File: src/rtl/bram_port_arbiter.sv
// Round-robin two-requester arbiter in front of a single-port BRAM.
// Registers one command per cycle onto the BRAM port and returns read data to the issuing requester.
module bram_port_arbiter #(
    parameter int ADDR_W = 5,
    parameter int DATA_W = 32,
    parameter int RD_LAT = 1
) (
    input  logic              clk,
    input  logic              rst_n,
    input  logic              req0,
    input  logic              req1,
    input  logic              we0,
    input  logic              we1,
    input  logic [ADDR_W-1:0] addr0,
    input  logic [ADDR_W-1:0] addr1,
    input  logic [DATA_W-1:0] wdata0,
    input  logic [DATA_W-1:0] wdata1,
    output logic              gnt0,
    output logic              gnt1,
    output logic              rvalid0,
    output logic              rvalid1,
    output logic [DATA_W-1:0] rdata0,
    output logic [DATA_W-1:0] rdata1,
    output logic              ena_A,
    output logic              wea_A,
    output logic [ADDR_W-1:0] addra_A,
    output logic [DATA_W-1:0] dina_A,
    input  logic [DATA_W-1:0] douta_A
);

    // Stage 0 lines up with ena_A; stage RD_LAT lines up with douta_A valid.
    localparam int DEPTH = RD_LAT + 1;

    logic              prio;
    logic              acc0;
    logic              acc1;
    logic              acc;
    logic              sel_we;
    logic [ADDR_W-1:0] sel_addr;
    logic [DATA_W-1:0] sel_wdata;
    logic [DEPTH-1:0]  tag_rd;
    logic [DEPTH-1:0]  tag_own;

    // Grants are gated by rst_n so nothing is accepted while reset is held.
    assign gnt0 = rst_n & req0 & (~req1 | ~prio);
    assign gnt1 = rst_n & req1 & (~req0 | prio);

    assign acc0 = req0 & gnt0;
    assign acc1 = req1 & gnt1;
    assign acc  = acc0 | acc1;

    assign sel_we    = acc1 ? we1    : we0;
    assign sel_addr  = acc1 ? addr1  : addr0;
    assign sel_wdata = acc1 ? wdata1 : wdata0;

    always_ff @(posedge clk or negedge rst_n) begin
        if (!rst_n) begin
            prio    <= 1'b0;
            ena_A   <= 1'b0;
            wea_A   <= 1'b0;
            addra_A <= '0;
            dina_A  <= '0;
        end else begin
            if (acc0) begin
                prio <= 1'b1;
            end else if (acc1) begin
                prio <= 1'b0;
            end
            ena_A <= acc;
            wea_A <= acc & sel_we;
            if (acc) begin
                addra_A <= sel_addr;
                dina_A  <= sel_wdata;
            end
        end
    end

    always_ff @(posedge clk or negedge rst_n) begin
        if (!rst_n) begin
            tag_rd  <= '0;
            tag_own <= '0;
            rvalid0 <= 1'b0;
            rvalid1 <= 1'b0;
            rdata0  <= '0;
            rdata1  <= '0;
        end else begin
            tag_rd  <= {tag_rd[DEPTH-2:0], acc & ~sel_we};
            tag_own <= {tag_own[DEPTH-2:0], acc1};
            rvalid0 <= tag_rd[DEPTH-1] & ~tag_own[DEPTH-1];
            rvalid1 <= tag_rd[DEPTH-1] & tag_own[DEPTH-1];
            if (tag_rd[DEPTH-1] && !tag_own[DEPTH-1]) begin
                rdata0 <= douta_A;
            end
            if (tag_rd[DEPTH-1] && tag_own[DEPTH-1]) begin
                rdata1 <= douta_A;
            end
        end
    end

endmodule

File: config.mk
export PLATFORM = asap7
export DESIGN_NAME = bram_port_arbiter
export DESIGN_NICKNAME = d
export VERILOG_FILES = /design/src/rtl/bram_port_arbiter.sv
export SDC_FILE = /design/constraint.sdc
export NUM_CORES = 1
export LEC_CHECK = 0
export BUFFER_PORTS_ARGS = -buffer_cell BUFx2_ASAP7_75t_R
export CORE_ASPECT_RATIO = 2
export CORE_MARGIN = 2
export CORE_UTILIZATION = 55
export CORNER = BC
export DETAILED_ROUTE_END_ITERATION = 8
export GPL_TIMING_DRIVEN = 0
export PLACE_DENSITY = 0.95
export SKIP_LAST_GASP = 1
export SYNTH_ARGS = -nofsm -noshare
export SYNTH_HDL_FRONTEND = slang
export SYNTH_SLANG_ARGS = --single-unit
File: constraint.sdc
# times in ps, capacitances in fF
create_clock -name clk -period 410 [get_ports clk]
set_input_delay 61.5 -clock clk [delete_from_list [all_inputs] [get_ports clk]]
set_output_delay 61.5 -clock clk [all_outputs]
set_load 2 [all_outputs]
Word level (Yosys, flattened, before mapping)

Cells that the tools add are included.

Bits in registers: 110
Input port bits: 112
Logic and storage cells: 38

Mux-type cells: 5
Bitwise operators: 18
Reduce and logical (&&, ||, !) cells: 4

Operators by type and width:

| kind               | count |
|---|---|
| 32-bit two-way mux | 1 |
| 1-bit AND          | 10 |
| 5-bit two-way mux  | 1 |
| 1-bit inverter     | 5 |
| 1-bit two-way mux  | 3 |
| 1-bit bitwise OR   | 3 |
| 1-bit logical AND  | 2 |
| 2-bit nonzero test | 1 |
| 1-bit zero test    | 1 |

Depth between registers and ports, before layout

Gate-level depths: netlist (run 1).

Depth in word-level cells: 7
Mapped depth: 6
Depth with buffers taken out: 4

Least setup slack after synthesis (run 1)

OpenSTA, ideal clock, no wires.

Path kind: in2out
Start point: input port req0
End point: output port gnt1
Arrival time: 108.6 ps
Setup slack: 239.9 ps
Cell stages on the path: 3
Path buffers: 1
Cell sequence: AND2x4 > NOR2x1 > BUFx2

Word-level cells in the longest chain between the ends: 3

Ends and longest elaborated chain:

| element          | RTL line | RTL |
|---|---|---|
| from (decl)      | 10       | `input logic req0,` |
| 1-bit inverter   | 46       | `assign gnt1 = rst_n & req1 & (~req0 \| prio);` |
| 1-bit bitwise OR | 46       |  |
| 1-bit AND        | 46       |  |
| to (decl)        | 19       | `output logic gnt1,` |

Every way passes these cells.

Worst setup path after layout (run 1)

Start point: input port rst_n
End point: output port gnt1

Word-level cells in the longest chain between the ends: 2

Ends and longest elaborated chain:

| element                | RTL line | RTL |
|---|---|---|
| from (decl)            | 9        | `input logic rst_n,` |
| 1-bit AND (2 in a row) | 46       |  |

Every way passes these cells.

==> metrics, run 1 <==
die footprint 257 µm²; n_diodes 0; TritonRoute pass-1 iters 5; Setup WS pre-CTS 137 ps; final core occ 0.759; largest net degree at the start of global routing 50; Post-CTS Setup Bufs 0; fillers 594; pwr/cell area 10,800 nW/µm²; crit start category input port; Syn Area/Cell 0.139 µm²; initial core utilization 0.563; Slew headroom 0.756; WHS 12.5 ps; io pins 219; design area 104 µm²; global-route wire length before repair 3160 µm; critical path required time 349 ps; sequential share of the synthesized area 0.541; Final Hold Fails 0; critical path class in2out; Routed WL per cell 2.06 µm; worst slew pin tran 78.0 ps; final worst slack 123 ps; Syn. warnings 1; drt drc 0; cell count after synthesis 554; share of the synthesized area in the top cell type 0.541; Die H 20.7 µm; Overflow after GRT 0; Root Driver BUFx4; top_reg_cell synth DFFASRHQNx1; DR vias 6,258; share of cells above drive strength 1 0.389; status finished, final reports clean; post-DP HPWL 1810 µm; CORE AREA 137 µm²; Static Leak 0.0495 µW; post-route antenna net violation count 0; Worst Skew 3.75 ps; r2r endpoint dina_A[22]$_DFFE_PN0P_; initial DRC count 154; RD Place Congestion 0.629; worst-skew pair later-pin latency 51 ps; final setup fails 0; Cell variety after synth 24; min Tclk post-route 287 ps; CTS Hold Bufs 0; maxcap violations 0; clk slew on worst S/H paths 23 ps; Total GRT Usage 0.0974; Max clock buf depth 2; final WL 2110 µm; CTS Buf Count 9; clk sinks 110; die width 12.4 µm; vias in the first global route 5,913; depth of the most critical reg-to-reg path 5; f_max 3480 MHz; H-tree depth 3; reg2reg setup slack 241 ps; Setup crit start rst_n; worst min path class in2async; final count of pins violating max slew 0; Mapped Area 77.1 µm²; num rows 61; Layout area overhead 34.9%; Tcrit/Tclk final 0.700; reg2reg start prio$_DFFE_PN0P_; TritonCTS clock tree built; vias per cell 6.13; asr flop ratio synth 1.00; crit-path max FO 44; crit path DAT 226 ps; PortBufs 218; CP endpoint kind primary output; Fin Setup TNS 0 ps; synthesized flop and latch total 110; cts repair resizes 0; unrepaired setup endpoints after global routing false; area leader, netlist DFFASRHQNx1; fin nets 1,006; main area contributors after synthesis DFFASRHQNx1 (54%), OR3x1 (8.7%), AO21x1 (7.1%); Max IR drop VDD 4040 µV; Area after DPL 102 µm²
## through the flow
stage	total power (µW)	instances
CTS	1130	1021
detailed placement	905	1005
finish	1120	1021
global route	1160	1021
floorplan	739	663
global placement	898	1003
## report_power, final
part           switching (µW)  internal (µW)  total, µW
sequential               36.4            449        485
clock                     139           89.7        229
combinational             210            197        408
total                     386            736       1120
## cell usage after synthesis (2+ instances only)
| cell | n |
|---|---|
| AND2x2 | 30 |
| OA21x2 | 2 |
| DFFASRHQNx1 | 110 |
| OAI21x1 | 2 |
| BUFx6f | 2 |
| BUFx2 | 26 |
| AND3x1 | 34 |
| INVx1 | 113 |
| AO21x1 | 63 |
| BUFx12f | 2 |
| OR3x1 | 77 |
| NAND2x1 | 38 |
| OA211x2 | 38 |
| BUFx3 | 7 |
## how the worst max path moves through the flow
stage / endpoint / depth (start not counted) / slack [ps]
finish: gnt1 / 6 / 123
global route: gnt1 / 6 / 115
CTS: gnt1 / 6 / 134
detailed placement: gnt1 / 6 / 137
global placement: gnt1 / 5 / 21
floorplan: gnt1 / 3 / 240
## cell type report
| cell class | count | area (µm²) | share of cell area |
|---|---|---|---|
| multi-input cells | 290 | 26.9 | 0.258 |
| clock buffers | 11 | 1.33 | 0.0128 |
| inverters | 115 | 5.07 | 0.0488 |
| repair buffers | 220 | 16.5 | 0.159 |
| tie cells | 110 | 4.81 | 0.0463 |
| flip-flops and latches | 110 | 41.7 | 0.401 |
| clock inverters | 5 | 0.685 | 0.00659 |
| plain buffers | 38 | 3.44 | 0.0331 |
| well taps | 122 | 3.56 | 0.0342 |
## sequential cells by signal (all words and copies together), names as in the netlist, 2 cells and up
signal / flops
dina_A: 32
tag_own: 2
tag_rd: 2
rdata0: 32
addra_A: 5
rdata1: 32
## layer usage
layer | routed length (µm) | global-route usage | vias up
M6 | 0 | 0 | 0
M2 | 541 | 0.153 | 3236
M4 | 359 | 0.0722 | 124
M7 | 0 | 0 | -
M3 | 1070 | 0.213 | 562
M1 | - | - | 2336
M5 | 133 | 0.0385 | 0
## worst max-delay path: stages
cell and delay (ps):
BUFx3 28, BUFx16f 28, NAND2x2 25, NOR2x1 15, BUFx2 25, BUFx2 21
## cell families after synthesis
logic type             after synthesis  share of synthesized area
AND/OR/NAND/NOR                    184                      0.212
other                                1                   0.000567
flip-flops                         110                      0.541
buffers and inverters              153                      0.110
AO/OA/AOI/OAI                      106                      0.136
## cells in the final DEF, fill, tap and decap left out, types with 2 or more instances in the layout
cell,Yosys,routed
OR3x1,77,77
INVx1,113,113
BUFx3,7,8
INVx5,0,2
AND3x1,34,34
BUFx4,0,9
INVx3,1,2
NAND2x1,38,38
BUFx16f,0,2
OA21x2,2,2
AND2x2,30,30
BUFx2,26,243
OAI21x1,2,2
TIEHIx1,1,110
OA211x2,38,38
BUFx6f,2,2
AO21x1,63,63
DFFASRHQNx1,110,110
BUFx12f,2,2
No activity file was read; power rests on OpenSTA's default activity.
==> run 2, diff against run 1 <==
Settings changed: CORE_UTILIZATION 55 to 46, PLACE_DENSITY 0.95 to 0.87.
Clock period 410 ps to 240 ps, I/O delays scaled along.
==> run 2 against run 1 <==
Register-to-register slack lost 170 ps. Die area grew 14%. First-iteration DRC count shrank 29%. Hold slack lost 8.2 ps. Critical path type unchanged. Critical endpoint unchanged. Largest cell class unchanged.
==> metrics, run 2 (synthesis gave the netlist of run 1 again) <==
clk sinks 110 (unchanged); f_max 4490 MHz; final WL 2070 µm (-1.8%); DR vias 6,192 (-1.1%); worst slew pin tran 101 ps (+23.2 ps); drt drc 0 (unchanged); leading registers by flop count dina_A: 32 flops, rdata0: 32 flops, rdata1: 32 flops; fillers 891 (+50%); worst min path class in2async; crit-path max FO 36 (-18%); Sw Share 0.341 (-0.00289); initial DRC count 110 (-29%); crit path DAT 187 ps (-39 ps); Routed M2 length 602 µm (+11%); Slew headroom 0.684 (-0.0726); Root Driver BUFx4; reg2reg setup slack 72 ps (-169 ps); status finished, final reports clean; Post-CTS Setup Bufs 0 (unchanged); share of cells above drive strength 1 0.390 (+0.000679); post-route antenna net violation count 0 (unchanged); post-DP HPWL 1740 µm (-3.8%); vias per cell 5.99 (-2.3%); final count of pins violating max slew 0 (unchanged); io pins 219 (unchanged); Setup WS pre-CTS 35.4 ps (-102 ps); most frequent cells in the layout BUFx2 (247), INVx1 (113), DFFASRHQNx1 (110), TIEHIx1 (110), OR3x1 (77); Final Hold Fails 0 (unchanged); TritonCTS clock tree built; Psw 637 µW (+65%); Flop pwr share 0.443 (+0.010); Int Pwr 1230 µW (+67%); Routed WL per cell 2.00 µm (-3.0%); final setup fails 0 (unchanged); Static Leak 0.0493 µW (-0.50%); die footprint 293 µm² (+14%); cts repair resizes 0 (unchanged); crit start category input port; CORE AREA 164 µm² (+20%); pwr/cell area 18,000 nW/µm² (+67%); unrepaired setup endpoints after global routing false; min Tclk post-route 223 ps; Worst Skew 3.55 ps (-0.201 ps); maxcap violations 0 (unchanged); CTS Buf Count 9 (unchanged); global-route wire length before repair 3170 µm (+0.57%); Total GRT Usage 0.0838 (-0.0136); Area after DPL 102 µm² (+0.34%); Max clock buf depth 2 (unchanged); final core occ 0.634 (-0.126); Layout area overhead 34.8% (about the same); Overflow after GRT 0 (unchanged); WL M3 1030 µm (-3.8%); depth of the most critical reg-to-reg path 5 (unchanged); r2r endpoint dina_A[11]$_DFFE_PN0P_; n_diodes 0 (unchanged); M4 WL post-DR 310 µm (-14%); worst-skew pair later-pin latency 50 ps (about the same); RD Place Congestion 0.591 (-6.1%); clk slew on worst S/H paths 22 ps (about the same); initial core utilization 0.470 (-0.0931); critical path required time 204 ps (-144 ps); CP endpoint kind primary output; WHS 4.26 ps (-8.23 ps); H-tree depth 3 (unchanged); commonest non-fill, non-tap cell in the layout BUFx2; critical path class in2out; reg2reg start prio$_DFFE_PN0P_; Max IR drop VDD 5130 µV (+27%); final worst slack 17.3 ps (-106 ps); Tcrit/Tclk final 0.928; Setup crit start rst_n; largest net degree at the start of global routing 45 (-10%); total power 1870 µW (+67%); PortBufs 218 (unchanged); vias in the first global route 5,838 (-1.3%); Clock power frac 0.187 (-0.017); Comb pwr share 0.370 (+0.007); TritonRoute pass-1 iters 4 (-1); design area 104 µm² (about the same); die width 13.2 µm (+6.3%); num rows 67 (+9.8%); fin nets 1,008 (+0.20%); Die H 22.3 µm (+7.5%)
==> run 2: repair_timing <==
action                                 in CTS  in global routing
endpoints found under the hold margin      31                  0
hold buffers                                2                  0
setup endpoints to repair                   0                  0
==> run 2: worst max path at each step <==
stage | end | slack (ps) | cells past startpoint
after floorplan | dina_A[10]$_DFFE_PN0P_ | 91 | 5
after detailed placement | gnt1 | 35 | 5
after global routing | gnt1 | 12 | 6
final | gnt1 | 17 | 6
after global placement | dina_A[29]$_DFFE_PN0P_ | -94 | 5
after CTS | gnt1 | 20 | 4
==> run 2: worst max-delay path: stages <==
cell     delay, ps
BUFx2           11
BUFx3           33
NAND2x2         27
NOR2x1          15
BUFx2           25
BUFx2           21
==> run 2: area by class of cell <==
| class | count | area, µm² | area share |
|---|---|---|---|
| buffer | 38 | 3.44 | 0.0331 |
| clock buffer | 12 | 1.24 | 0.0119 |
| clock inverter | 3 | 0.248 | 0.00238 |
| inverter | 115 | 5.07 | 0.0488 |
| multi-input combinational | 290 | 26.9 | 0.258 |
| sequential | 110 | 41.7 | 0.401 |
| tap | 134 | 3.91 | 0.0376 |
| tie | 110 | 4.81 | 0.0463 |
| timing repair buffer | 222 | 16.7 | 0.161 |
==> run 2: per-stage QoR <==
step,TNS [ps],instances
after floorplan,0,663
after global placement,-3778,1015
after detailed placement,0,1017
after CTS,0,1034
after global routing,0,1034
final,0,1034
==> run 2: metal layers <==
metal,part of all wire,GRT usage,up-vias
M5,0.059,0.0350,4
M3,0.50,0.177,464
M1,-,-,2339
M2,0.29,0.143,3270
M4,0.15,0.0558,111
M6,0,0,4
M7,0,0,-
==> run 2: power groups by stage <==
stage / clock (µW) / combinational [µW] / sequential [µW]
final: 349 / 692 / 828
after global routing: 374 / 730 / 835
after CTS: 354 / 700 / 829
after detailed placement: 0 / 696 / 846
after global placement: 0 / 688 / 848
after floorplan: 0 / 423 / 840
